===== src/rtl/bus_rx_fifo.sv =====
// Receive-side FWFT FIFO terminal for one bus port: captures push/D_push, serves pndng/pop/D_pop.
// Optional destination filtering is enabled by defining BUS_RX_ID_CHECK_EN.
module bus_rx_fifo #(
  parameter int         width = 16,
  parameter int         depth = 8,
  parameter logic [7:0] id    = 8'h00,
  parameter logic [7:0] bcast = 8'hFF
) (
  input  logic                         clk,
  input  logic                         reset,
  input  logic                         push,
  input  logic [width-1:0]             D_push,
  input  logic                         pop,
  output logic [width-1:0]             D_pop,
  output logic                         pndng,
  output logic                         full,
  output logic [$clog2(depth+1)-1:0]   count,
  output logic                         overflow,
  output logic [15:0]                  rx_cnt,
  output logic                         misroute
);

  localparam int AW = $clog2(depth);
  localparam int CW = $clog2(depth+1);

  logic [width-1:0] mem [depth];
  logic [AW-1:0]    wr_ptr;
  logic [AW-1:0]    rd_ptr;
  logic             dest_ok;
  logic             accept;
  logic             do_pop;

`ifdef BUS_RX_ID_CHECK_EN
  assign dest_ok = (D_push[width-1 -: 8] == id) || (D_push[width-1 -: 8] == bcast);

  always_ff @(posedge clk or negedge reset) begin
    if (!reset) begin
      misroute <= 1'b0;
    end else if (push && !dest_ok) begin
      misroute <= 1'b1;
    end
  end
`else
  logic unused_cfg;

  assign dest_ok    = 1'b1;
  assign misroute   = 1'b0;
  assign unused_cfg = ^{id, bcast};
`endif

  assign pndng  = (count != '0);
  assign full   = (count == CW'(depth));
  // A pop frees the head slot at the same edge, so a full FIFO may still accept.
  assign accept = push && dest_ok && (!full || pop);
  assign do_pop = pop && pndng;
  assign D_pop  = pndng ? mem[rd_ptr] : '0;

  always_ff @(posedge clk) begin
    if (accept) begin
      mem[wr_ptr] <= D_push;
    end
  end

  always_ff @(posedge clk or negedge reset) begin
    if (!reset) begin
      wr_ptr   <= '0;
      rd_ptr   <= '0;
      count    <= '0;
      rx_cnt   <= '0;
      overflow <= 1'b0;
    end else begin
      if (accept) begin
        wr_ptr <= wr_ptr + AW'(1);
        rx_cnt <= rx_cnt + 16'd1;
      end
      if (do_pop) begin
        rd_ptr <= rd_ptr + AW'(1);
      end
      if (accept && !do_pop) begin
        count <= count + CW'(1);
      end else if (!accept && do_pop) begin
        count <= count - CW'(1);
      end
      if (push && dest_ok && full && !pop) begin
        overflow <= 1'b1;
      end
    end
  end

endmodule


===== config.mk =====
export PLATFORM = ihp-sg13g2
export DESIGN_NAME = bus_rx_fifo
export DESIGN_NICKNAME = d
export VERILOG_FILES = /design/src/rtl/bus_rx_fifo.sv
export SDC_FILE = /design/constraint.sdc
export NUM_CORES = 1
export LEC_CHECK = 0
export ABC_AREA = 1
export BUFFER_PORTS_ARGS = -buffer_cell sg13g2_buf_2
export CAP_MARGIN = 20
export CORE_MARGIN = 20
export CORE_UTILIZATION = 38
export CTS_CLUSTER_DIAMETER = 100
export CTS_CLUSTER_SIZE = 4
export DETAILED_ROUTE_END_ITERATION = 10
export GPL_TIMING_DRIVEN = 0
export PLACE_DENSITY = 0.6
export SLEW_MARGIN = 20
export SYNTH_ARGS = -nofsm -noshare
export SYNTH_HDL_FRONTEND = slang
export SYNTH_SLANG_ARGS = --single-unit

===== constraint.sdc =====
create_clock -name clk -period 1.6 [get_ports clk]
set_clock_uncertainty 0.05 [all_clocks]
set_input_delay 0.08 -clock clk [delete_from_list [all_inputs] [get_ports clk]]
set_output_delay 0.08 -clock clk [all_outputs]
set_load 0.005 [all_outputs]

===== ihp-sg13g2_excerpts/config.mk =====
# Some lines of ihp-sg13g2/config.mk
# The design's config.mk overrides what is set with ?=.
export DONT_USE_CELLS += \
sg13g2_lgcp_1 \
sg13g2_sighold \
sg13g2_slgcp_1 \
sg13g2_dfrbp_2
export MIN_ROUTING_LAYER    ?= Metal2
export MAX_ROUTING_LAYER    ?= Metal5

===== ihp-sg13g2_excerpts/tech.lef =====
# Some lines of ihp-sg13g2/lef/sg13g2_tech.lef
LAYER Metal2
  TYPE ROUTING ;
  DIRECTION VERTICAL ;
  PITCH 0.48 ;
  WIDTH 0.20 ;
END Metal2
LAYER Metal3
  TYPE ROUTING ;
  DIRECTION HORIZONTAL ;
  PITCH 0.42 ;
  WIDTH 0.20 ;
END Metal3
LAYER Metal4
  TYPE ROUTING ;
  DIRECTION VERTICAL ;
  PITCH 0.48 ;
  WIDTH 0.20 ;
END Metal4
LAYER Metal5
  TYPE ROUTING ;
  DIRECTION HORIZONTAL ;
  PITCH 0.42 ;
  WIDTH 0.20 ;
END Metal5
# Some lines of ihp-sg13g2/lef/sg13g2_stdcell.lef
SITE CoreSite
  CLASS CORE ;
  SIZE 0.48 BY 3.78 ;
END CoreSite

===== ihp-sg13g2_excerpts/setRC.tcl =====
# Some lines of ihp-sg13g2/setRC.tcl
# Resistance in kohm and capacitance in pF, per um of wire. Final timing uses extracted values instead.
set_layer_rc -layer Metal2 -resistance 2.53519E-03 -capacitance 1.69121E-04
set_layer_rc -layer Metal3 -resistance 1.54329E-03 -capacitance 1.82832E-04
set_layer_rc -layer Metal4 -resistance 6.31424E-04 -capacitance 1.66454E-04
set_layer_rc -layer Metal5 -resistance 6.84051E-04 -capacitance 8.57431E-05
set_wire_rc -signal -resistance 2.07259E-03 -capacitance 1.73072E-04
set_wire_rc -clock -resistance 2.48603E-03 -capacitance 1.44812E-04

===== ihp-sg13g2_excerpts/cells.lib =====
/* Excerpt of the cell library that the flow read, with its values unchanged. Cells: for some kinds
   of gate, the type with the most total area after synthesis (run 1). Some cells of the worst setup
   path after synthesis (run 1) are included. Delay tables are given for some arcs of that path.
   Other cells, attributes and tables are omitted. */
/* ihp-sg13g2/lib/sg13g2_stdcell_typ_1p20V_25C.lib */
library (sg13g2_stdcell_typ_1p20V_25C) {
  delay_model : table_lookup;
  capacitive_load_unit (1,pf);
  leakage_power_unit : "1pW";
  time_unit : "1ns";
  voltage_unit : "1V";
  nom_temperature : 25;
  nom_voltage : 1.2;
  operating_conditions (sg13g2_stdcell_typ_1p20V_25C) {
    process : 1;
    temperature : 25;
    voltage : 1.2;
  }
  lu_table_template (TIMING_DELAY_7x7ds1) {
    variable_1 : input_net_transition;
    variable_2 : total_output_net_capacitance;
  }
  cell (sg13g2_a21oi_1) {
    area : 9.072;
    cell_leakage_power : 114.477;
    pin (Y) {
      direction : "output";
      function : "!((A1*A2)+B1)";
    }
    pin (A1) {
      direction : "input";
      capacitance : 0.00301392;
    }
    pin (A2) {
      direction : "input";
      capacitance : 0.00304949;
    }
    pin (B1) {
      direction : "input";
      capacitance : 0.00287829;
    }
  }
  cell (sg13g2_buf_2) {
    area : 9.072;
    pin (X) {
      direction : "output";
      function : "A";
      timing () {
        related_pin : "A";
        timing_sense : positive_unate;
        timing_type : combinational;
        cell_rise (TIMING_DELAY_7x7ds1) {
          index_1 ("0.0186, 0.0966, 0.174, 0.3294, 0.6408, 1.263, 2.5074");
          index_2 ("0.001, 0.0468, 0.078, 0.1296, 0.216, 0.36, 0.6");
          values ( \
            "0.0560683, 0.126202, 0.169967, 0.241918, 0.362315, 0.562233, 0.895548", \
            "0.0935084, 0.164723, 0.20844, 0.280341, 0.400506, 0.601202, 0.934418", \
            "0.117733, 0.190429, 0.234213, 0.306203, 0.42641, 0.626761, 0.960431", \
            "0.152792, 0.229717, 0.272788, 0.344359, 0.46425, 0.664215, 0.997503", \
            "0.200937, 0.287749, 0.330368, 0.401223, 0.520785, 0.719891, 1.05289", \
            "0.26609, 0.368462, 0.411913, 0.48229, 0.601108, 0.800279, 1.13212", \
            "0.354724, 0.48041, 0.528316, 0.600564, 0.719995, 0.917843, 1.24889" \
          );
        }
      }
    }
    pin (A) {
      direction : "input";
      capacitance : 0.00261926;
    }
  }
  cell (sg13g2_dfrbpq_1) {
    area : 48.9888;
    cell_leakage_power : 510.516;
    pin (Q) {
      direction : "output";
      function : "IQ";
    }
    pin (CLK) {
      direction : "input";
      capacitance : 0.00276968;
    }
    pin (D) {
      direction : "input";
      capacitance : 0.00141962;
    }
    pin (RESET_B) {
      direction : "input";
      capacitance : 0.00508666;
    }
    ff (IQ,IQN) {
      clear : "RESET_B'";
      clocked_on : "CLK";
      next_state : "D";
    }
  }
  cell (sg13g2_mux2_1) {
    area : 18.144;
    cell_leakage_power : 246.339;
    pin (X) {
      direction : "output";
      function : "(!S*A0)+(S*A1)";
    }
    pin (A0) {
      direction : "input";
      capacitance : 0.00278055;
    }
    pin (A1) {
      direction : "input";
      capacitance : 0.00288461;
    }
    pin (S) {
      direction : "input";
      capacitance : 0.00505031;
    }
  }
  cell (sg13g2_nand2_1) {
    area : 7.2576;
    cell_leakage_power : 81.2456;
    pin (Y) {
      direction : "output";
      function : "!(A*B)";
    }
    pin (A) {
      direction : "input";
      capacitance : 0.00288593;
    }
    pin (B) {
      direction : "input";
      capacitance : 0.00297812;
    }
  }
  cell (sg13g2_nand2_2) {
    area : 10.8864;
    pin (Y) {
      direction : "output";
      function : "!(A*B)";
      timing () {
        related_pin : "A";
        timing_sense : negative_unate;
        timing_type : combinational;
        cell_fall (TIMING_DELAY_7x7ds1) {
          index_1 ("0.0186, 0.0966, 0.174, 0.3294, 0.6408, 1.263, 2.5074");
          index_2 ("0.001, 0.0468, 0.078, 0.1296, 0.216, 0.36, 0.6");
          values ( \
            "0.027759, 0.128487, 0.194985, 0.3049, 0.488909, 0.795165, 1.30555", \
            "0.0486642, 0.169885, 0.237191, 0.347275, 0.531201, 0.837848, 1.34838", \
            "0.0604594, 0.205843, 0.277278, 0.388975, 0.572965, 0.879277, 1.39052", \
            "0.0763355, 0.262417, 0.345925, 0.467489, 0.655471, 0.962134, 1.4726", \
            "0.099341, 0.346731, 0.452737, 0.598365, 0.809961, 1.12933, 1.64114", \
            "0.131764, 0.467953, 0.607116, 0.796369, 1.05556, 1.42464, 1.97195", \
            "0.178595, 0.631576, 0.82412, 1.07624, 1.41814, 1.88283, 2.53313" \
          );
        }
      }
    }
    pin (A) {
      direction : "input";
      capacitance : 0.00559162;
    }
    pin (B) {
      direction : "input";
      capacitance : 0.00571313;
    }
  }
  cell (sg13g2_nor2_2) {
    area : 10.8864;
    pin (Y) {
      direction : "output";
      function : "!(A+B)";
      timing () {
        related_pin : "A";
        timing_sense : negative_unate;
        timing_type : combinational;
        cell_fall (TIMING_DELAY_7x7ds1) {
          index_1 ("0.0186, 0.0966, 0.174, 0.3294, 0.6408, 1.263, 2.5074");
          index_2 ("0.001, 0.0234, 0.039, 0.0648, 0.108, 0.18, 0.3");
          values ( \
            "0.0236448, 0.0508169, 0.0683908, 0.097183, 0.145152, 0.224997, 0.357875", \
            "0.0488899, 0.091966, 0.11369, 0.145627, 0.195128, 0.275196, 0.407952", \
            "0.0630889, 0.119788, 0.147083, 0.184969, 0.24015, 0.323685, 0.457255", \
            "0.0821447, 0.160538, 0.196736, 0.246165, 0.313683, 0.409898, 0.552432", \
            "0.107761, 0.21851, 0.269656, 0.336558, 0.427792, 0.549322, 0.718819", \
            "0.140389, 0.295625, 0.369342, 0.466302, 0.592059, 0.759088, 0.979223", \
            "0.180284, 0.392225, 0.497334, 0.637543, 0.821696, 1.05597, 1.36156" \
          );
        }
      }
    }
    pin (A) {
      direction : "input";
      capacitance : 0.00580332;
    }
    pin (B) {
      direction : "input";
      capacitance : 0.00560432;
    }
  }
  cell (sg13g2_o21ai_1) {
    area : 9.072;
    cell_leakage_power : 126.64;
    pin (Y) {
      direction : "output";
      function : "!((A1+A2)*B1)";
    }
    pin (A1) {
      direction : "input";
      capacitance : 0.00337155;
    }
    pin (A2) {
      direction : "input";
      capacitance : 0.0033406;
    }
    pin (B1) {
      direction : "input";
      capacitance : 0.00320963;
    }
  }
}

; ---- Word-level counts from Yosys, hierarchy flattened
; Memories as Yosys holds them, arrays and structs flattened.
; Cells that the tools add are included.
[word_totals]
wordCells = 30
latch_bits = 0
output_inout_bits = 40
reg_bits = 27
mem_bits_ro = 0
mem_count = 1
mem_bits_rw = 128
[memory_table]
columns = name, depth, word_bits, read_ports, rd_clocked_by_memory_dff, write_ports, line
row1 = mem, 8, 16, 1, 0, 1, 26  ; logic [width-1:0] mem [depth];
[classes]
n_shift = 0
magnitude_cmp = 0
n_reduce_logical = 13
bitwise = 0
div = 0
eq_ne = 1
add_sub_neg = 5
multipliers = 0
mux = 5
[op_table]
columns = cell, count
row1 = "adder 16 x 1 -> 16 bit, second input constant", 1
row2 = two-way mux 16 bit, 1
row3 = two-way mux 4 bit, 2
row4 = "adder 3 x 1 -> 3 bit, second input constant", 2
row5 = logical AND 1 bit, 6
row6 = "adder 4 x 1 -> 4 bit, second input constant", 1
row7 = "== test 4 bit, second input constant", 1
row8 = zero test 1 bit, 4
row9 = nonzero test 4 bit, 1
row10 = "subtractor 4 x 1 -> 4 bit, second input constant", 1
row11 = two-way mux 1 bit, 2
row12 = nonzero test 2 bit, 1
row13 = logical OR 1 bit, 1

; ---- Longest topological paths before layout
; Gate-level depths: netlist (run 1).
[depth]
depth_word = 8
mapped_depth = 12
mapped_depth_nobuf = 12

; ---- Least setup slack after synthesis (run 1)
; Ideal clock, no wire load.
[synth_path]
path_kind = flip-flop to flip-flop
startpoint = register count[0]
endpoint = memory mem[3][10]
stages_incl_launch_ff = 10
arrival_ns = 1.200
path_slack_ns = 0.228
path_buffers = 2
path_cell_list = dfrbpq_1 nor2_2 nand3_1 nand2_2 inv_2 nand2_2 nor3_1 buf_2 buf_2 mux2_1
[synth_between]
elab_chain_cells = 6
[synth_lines]
columns = element, line
row1 = "start, declared", 17  ; output logic [$clog2(depth+1)-1:0] count,
row2 = "start signal, assigned", 80  ; count <= count + CW'(1);
row3 = "start signal, assigned", 82  ; count <= count - CW'(1);
row4 = == test 4 bit, 52  ; assign full = (count == CW'(depth));
row5 = zero test 1 bit, 54  ; assign accept = push && dest_ok && (!full || pop);
row6 = logical OR 1 bit, 54
row7 = logical AND 1 bit, 54
row8 = two-way mux 1 bit, 59  ; if (accept) begin
row9 = two-way mux 1 bit (implied by the code), 60  ; mem[wr_ptr] <= D_push;
row10 = "end, declared", 26
; Every way passes these cells.

; ---- Worst setup path in the final report (run 1)
[layout_path]
startpoint = register rd_ptr[1]
endpoint = output D_pop[14]
[layout_between]
elab_chain_cells = 2
[layout_lines]
columns = element, line
row1 = "start, declared", 28  ; logic [AW-1:0] rd_ptr;
row2 = "start signal, assigned", 77  ; rd_ptr <= rd_ptr + AW'(1);
row3 = memory (8 x 16 bit), n/a
row4 = two-way mux 16 bit, 56  ; assign D_pop = pndng ? mem[rd_ptr] : '0;
row5 = "end, declared", 14  ; output logic [width-1:0] D_pop,
; Every way passes these cells.

; ---- The excerpt's cells in the synthesized netlist (run 1)
[synth_cells_by_type]
columns = cell, count, area_um2
row1 = dfrbpq_1, 155, 7593.3
row2 = mux2_1, 96, 1741.8
row3 = o21ai_1, 70, 635.0
row4 = a21oi_1, 50, 453.6
row5 = nand2_1, 59, 428.2
row6 = buf_2, 12, 108.9
row7 = nand2_2, 5, 54.4
row8 = nor2_2, 2, 21.8
row9 = other types (16), 227, 1996.9
row10 = all cells, 676, 13033.9

; ---- Cell delays on the worst setup path before layout (run 1)
; Ideal clock, no wire load.
[synth_launch]
path_kind = flip-flop to flip-flop
launch_clock_arrival_ns = 0.0000
[synth_arcs]
columns = cell, arc, edges, input_slew_ns, load_cap_pF, arc_delay_ns
row1 = dfrbpq_1, CLK to Q, rise to rise, 0.0000, 0.0259, 0.2194
row2 = nor2_2, A to Y, rise to fall, 0.1131, 0.0086, 0.0675
row3 = nand3_1, B to Y, fall to rise, 0.0425, 0.0080, 0.0592
row4 = nand2_2, A to Y, rise to fall, 0.0530, 0.0300, 0.1064
row5 = inv_2, A to Y, fall to rise, 0.1022, 0.0201, 0.0739
row6 = nand2_2, A to Y, rise to fall, 0.0614, 0.0247, 0.0971
row7 = nor3_1, C to Y, fall to rise, 0.0888, 0.0027, 0.0927
row8 = buf_2, A to X, rise to rise, 0.0839, 0.0383, 0.1453
row9 = buf_2, A to X, rise to rise, 0.0885, 0.0481, 0.1626
row10 = mux2_1, S to X, rise to fall, 0.1072, 0.0014, 0.1762
[synth_path_end]
arrival_ns = 1.2002
t_required_ns = 1.4279
path_slack_ns = 0.2277

==> flow_summary.ini, run 1 <==
[critical_path]
cpMaxStageDelayCell = dfrbpq_2
crit_required_ps = 1470
endpoint_kind = primary output
critPathMaxStageDelay_ps = 230
start_kind = register
cp.arrival_ps = 1410
worstPathCellList = buf_1 > buf_4 > a21oi_1 > o21ai_1 > nand3_1 > and3_1 > buf_2
reg2reg_slack_ps = 90
critical_path_buf_inv_count = 3
crit_type = register to primary output
path_max_fanout = 8
path_delay_family = buffers and inverters

[logic_synthesis]
seq_area_frac_synth_pct = 58.3
yosysTopAreaCell = dfrbpq_1
synth-xor-area-share_pct = 2.12
muxShareOfSynthArea_pct = 13.4
syn_area_um2 = 13000
yosysUniqueCellTypes = 24
synth_compound_area_share_pct = 9.93
yosys.area_share.simple_pct = 10.6
synth-seq-cells = 155
avgSynthCellArea_um2 = 19.3
synth_comb_area_leader = multiplexers
netlist_instances = 676
synth_area_leaders = dfrbpq_1, mux2_1, o21ai_1
yosys_warnings = 1
synth_top_area_share_pct = 58.3

[cells_and_area]
fin_area_um2 = 17500
nNetsFinal = 1012
diodes = 0
nFillCells = 1846
drive_gt1_share_pct = 18.0
final_util_pct = 52.1
area_growth_syn_to_layout_pct = 34.1

[power_and_ir_drop]
peakVddDrop_uv = 20100
pwr-share-seq_pct = 46.3
power.density_nw_per_um2 = 1040
p_sw_share_pct = 25.3
p_clk_share_pct = 23.7
p_sw_mw = 4.60
p_int_mw = 13.6
p_comb_share_pct = 30.0
leakagePower_nw = 1130

[grt]
antenna_found_initial = 0
grt-busiest-layer = Metal2
grt.metal4_usage_pct = 0.216
gr-usage-metal3_pct = 12.8
grt_max_degree = 17
grt_use_total_pct = 7.72
use_metal2_pct = 18.5
grt-ovfl-total = 0
grt_pass1_wl_um = 43600
grt_pass1_vias = 5843

[floorplanning]
die_area_um2 = 50700
well_tap_count = 0
core.rowCount = 48
die_y_um = 225
ios = 60
core_um2 = 33500
initial_core_util_pct = 38.9
die_x_um = 225

[timing]
rsz0062_at_grt = yes
fin_crit_sh_pct = 96.5
max_slew.worst_pin.slew_ps = 270
drv_fanout = 1
max_freq_mhz = 648
slew_headroom_pct = 89.2
finalCriticalPeriod_ps = 1540
hold_slack_ps = 83.3
maxSlewViolCount = 0
finalHoldViolCount = 0
tns_ps = 0
setup_viol = 0

[clock_network]
clk_pin_slew_ps = 30
cts_buffers = 49
clock_sinks = 155
cts_buffer_depth = 3
cts_tree = done
h-tree-depth = 5
clkLatencyLatePin_ps = 370
cts_root_buf = buf_8

[detailed_routing]
dr_wl_metal4_um = 849
metal3_length_um = 13400
wl_metal2_um = 15400
wl_per_cell_um = 29.7
drt_iter0_markers = 254
drtPass1Iterations = 4
drc_errors = 0
wl_um = 29600
drtAntennaViolNets = 0
viasPerCell = 5.62
vias = 5593

[hold_path]
worstHoldPathType = input pin to asynchronous set/reset pin

[place]
dpl_cell_area_um2 = 14600
dp_hpwl_um = 21300
io_buffers = 42
routabilityCongestion = 0.497

[status]
violations = fanout limit
outcome = complete, but fails checks

[job]
drv_cap = 0
flip-flops by register name (all words and copies together) (netlist names):
register	flops
rd_ptr	3
rx_cnt	16
overflow	1
wr_ptr	3
count	4
mem	128
per-stage QoR:
stage / instances / power [mW] / setup slack (ps)
6_report: 995 / 18.2 / 55.7
5_1_grt: 995 / 19.0 / -31.1
4_1_cts: 961 / 17.7 / 1.36
3_5_place_dp: 881 / 12.9 / -316
3_3_place_gp: 845 / 12.7 / -92.6
2_1_floorplan: 803 / 11.0 / 228
timing repair:
action | CTS | global route
resized for setup | 74 | 59
endpoints found under the hold margin | 129 | 0
hold buffers | 19 | 0
pin swaps | 9 | 19
endpoints found under the setup margin | 94 | 94
setup buffers | 10 | 36
placed cells by master (no fill, tap or decap), drive strengths merged:
master,count
nor3,11
nand2,64
a22oi,19
dfrbpq,155
nor2b,3
buf,227
inv,55
a21oi,50
xor2,6
dlygate4sd3,19
xnor2,13
nand4,1
tielo,1
mux2,96
and3,17
tiehi,128
nor2,16
nand2b,5
nand3,39
o21ai,70
power by group through the flow:
stage	combinational [mW]	sequential [mW]	clock (mW)
3_5_place_dp	4.55	8.40	0
4_1_cts	4.94	8.41	4.34
5_1_grt	5.97	8.56	4.52
3_3_place_gp	4.31	8.36	0
6_report	5.45	8.42	4.32
2_1_floorplan	2.82	8.21	0
logic make-up (layout without fill, tap and decap cells):
group / Yosys count / in the layout
and+or+nand+nor: 156 / 156
DFF: 155 / 155
AOI/OAI and AO/OA: 139 / 139
buffers and inverters: 109 / 301
muxes: 96 / 96
xor gates and xnor gates: 19 / 19
other: 2 / 129
routing by layer:
metal	vias to the layer above	part of all wire [%]
Metal5	-	0
Metal4	0	2.9
Metal3	85	45
Metal2	2573	52
Metal1	2935	-
cell usage after synthesis:
master    instances
inv_1            48
a21oi_1          50
xnor2_1          13
nand3_1          39
buf_1            47
buf_2            12
nor2b_1           3
dfrbpq_1        155
nor2_2            2
inv_2             2
nor3_1            7
nand2_1          59
nor3_2            4
xor2_1            6
o21ai_1          70
nand2b_1          5
nor2_1           14
nand4_1           1
tiehi             1
and3_1           17
nand2_2           5
a22oi_1          19
tielo             1
mux2_1           96
area by class of cell:
type | instances | area [um^2] | area share, %
buffer | 54 | 630 | 3.60
clock buffer | 49 | 1500 | 8.60
clock inverter | 5 | 27.2 | 0.156
inverter | 50 | 288 | 1.65
multi-input combinational | 410 | 4710 | 26.9
sequential | 155 | 7600 | 43.5
tie | 129 | 936 | 5.36
timing repair buffer | 143 | 1780 | 10.2
path summary, 6_finish.rpt:
path | from | to | cells past startpoint
worst max-delay path | rd_ptr[1] | D_pop[14] | 7
worst min-delay path | reset | rd_ptr[2] | 2
worst max register to register | count[0] | mem[3][9] | 10
worst min register to register | rx_cnt[15] | rx_cnt[15] | 1
max in group asynchronous | reset | overflow | 4
min in group clk | rx_cnt[15] | rx_cnt[15] | 1
No activity file was read; power rests on OpenSTA's default activity.
==> run 2, diff against run 1 <==
SETUP_SLACK_MARGIN = 0.2   (was default)
==> flow_summary.ini, run 2 (synthesis gave the netlist of run 1 again) <==
[cells_and_area]
final_util_pct = 55.8
register_area_um2 = 7610
diodes = 0
nNetsFinal = 1038
drive_gt1_share_pct = 25.3
fin_cells = 1021
area_growth_syn_to_layout_pct = 43.5
final_common_cell = dfrbpq_1
top_regs = mem x128, rx_cnt x16, count x4
nFillCells = 1710
multiInputGateArea_um2 = 4900
largest_reg_flops = 128
layout_common_cells = dfrbpq_1, tiehi, mux2_1
regMostFlops = mem
fin_area_um2 = 18700

[grt]
grt_use_total_pct = 7.96
grt_max_degree = 17
antenna_found_initial = 0
grt_pass1_wl_um = 44900
grt-ovfl-total = 0
grt_pass1_vias = 5980

[power_and_ir_drop]
total_power_mw = 19.1
peakVddDrop_uv = 16800
leakagePower_nw = 1100
power.density_nw_per_um2 = 1020

[floorplanning]
initial_core_util_pct = 38.9
core.rowCount = 48
core_um2 = 33500
ios = 60
die_y_um = 225
die_x_um = 225
die_area_um2 = 50700
well_tap_count = 0

[critical_path]
path_max_fanout = 7
start_kind = register
crit_required_ps = 1470
endpoint_kind = primary output
cp.arrival_ps = 1440
crit_type = register to primary output

[place]
numPlacedInstances = 881
io_buffers = 42
routabilityCongestion = 0.497
dp_hpwl_um = 21300
dpl_cell_area_um2 = 14600

[clock_network]
cts_tree = done
clock_sinks = 155
cts_buffers = 49
cts_root_buf = buf_8
h-tree-depth = 5
clkLatencyLatePin_ps = 370
clk_pin_slew_ps = 30
cts_buffer_depth = 3

[detailed_routing]
drt_iter0_markers = 315
metal3_length_um = 13600
vias = 5831
wl_per_cell_um = 30.3
wl_um = 30900
drtAntennaViolNets = 0
wl_metal2_um = 16000
dr_wl_metal4_um = 1350
viasPerCell = 5.71
drc_errors = 0
drtPass1Iterations = 4

[hold_path]
worstHoldPathType = input pin to asynchronous set/reset pin

[status]
violations = fanout limit
outcome = complete, but fails checks

[job]
drv_cap = 0

[timing]
rsz0062_at_grt = yes
slew_headroom_pct = 90.1
finalHoldViolCount = 0
fin_crit_sh_pct = 98.1
max_freq_mhz = 637
maxSlewViolCount = 0
setup_viol = 0
finalCriticalPeriod_ps = 1570
drv_fanout = 1
max_slew.worst_pin.slew_ps = 248
hold_slack_ps = 95.4
==> run 2: cell count changes in the layout (fill, tap and decap cells not counted), moves of 4 or more <==
cell,previous run,this run
buf_16,24,38
nand2_1,59,32
buf_4,20,10
a21oi_2,1,6
nor3_1,7,1
a21oi_1,49,44
nor2_1,13,9
nand2_2,5,32
nor2_2,3,7
buf_8,48,70
nor3_2,4,10
==> run 2: critical path, cell delays in order, from the launching register on <==
cell and delay [ps]:
dfrbpq_1 180, buf_8 90, inv_4 30, nor2_2 130, buf_1 110, buf_1 70
buf_2 80, a21oi_1 70, nand3_1 60, and3_2 160, buf_2 90
==> run 2: per-stage QoR <==
step / worst slack [ps] / TNS, ps
2_1_floorplan: 228 / 0
3_3_place_gp: -92.6 / -2130
3_5_place_dp: -316 / -15090
4_1_cts: 43.4 / 0
5_1_grt: -55.2 / -452
6_report: 30.6 / 0
==> run 2: layout make-up <==
type / instances / share of cell area, %
Inverter: 50 / 1.60
Clock inverter: 5 / 0.146
Timing Repair Buffer: 164 / 13.1
Multi-Input combinational cell: 410 / 26.2
Sequential cell: 155 / 40.7
Buffer: 59 / 5.21
Tie cell: 129 / 5.01
Clock buffer: 49 / 8.04
==> run 2: per-layer routing <==
layer	GRT usage (%)	share of wire, %	vias to the layer above
Metal5	0	0.071	-
Metal4	0.112	4.4	2
Metal3	12.9	44	179
Metal2	19.5	52	2660
Metal1	-	-	2990
==> run 2: path summary, 6_finish.rpt <==
path / cells after the start / start / slack, ps / end
worst max-delay path: 10 / rd_ptr[1] / 30 / D_pop[4]
worst min-delay path: 2 / reset / 100 / rd_ptr[2]
worst max register to register: 12 / count[1] / 150 / mem[7][10]
worst min register to register: 1 / rx_cnt[15] / 230 / rx_cnt[15]
max in group asynchronous: 4 / reset / 840 / overflow
min in group clk: 1 / rx_cnt[15] / 230 / rx_cnt[15]
==> run 2: power breakdown <==
group | switching [mW] | internal, mW
clock network | 1.35 | 2.97
logic | 2.91 | 3.52
registers | 0.620 | 7.78
total | 4.88 | 14.3
==> run 2: what timing repair did <==
item | 4_1_cts | 5_1_grt
hold buffers | 19 | 0
setup buffers | 38 | 29
resized for setup | 155 | 119
endpoints found under the hold margin | 130 | 0
cloned | 0 | 0
pin swaps | 35 | 44
endpoints found under the setup margin | 128 | 144
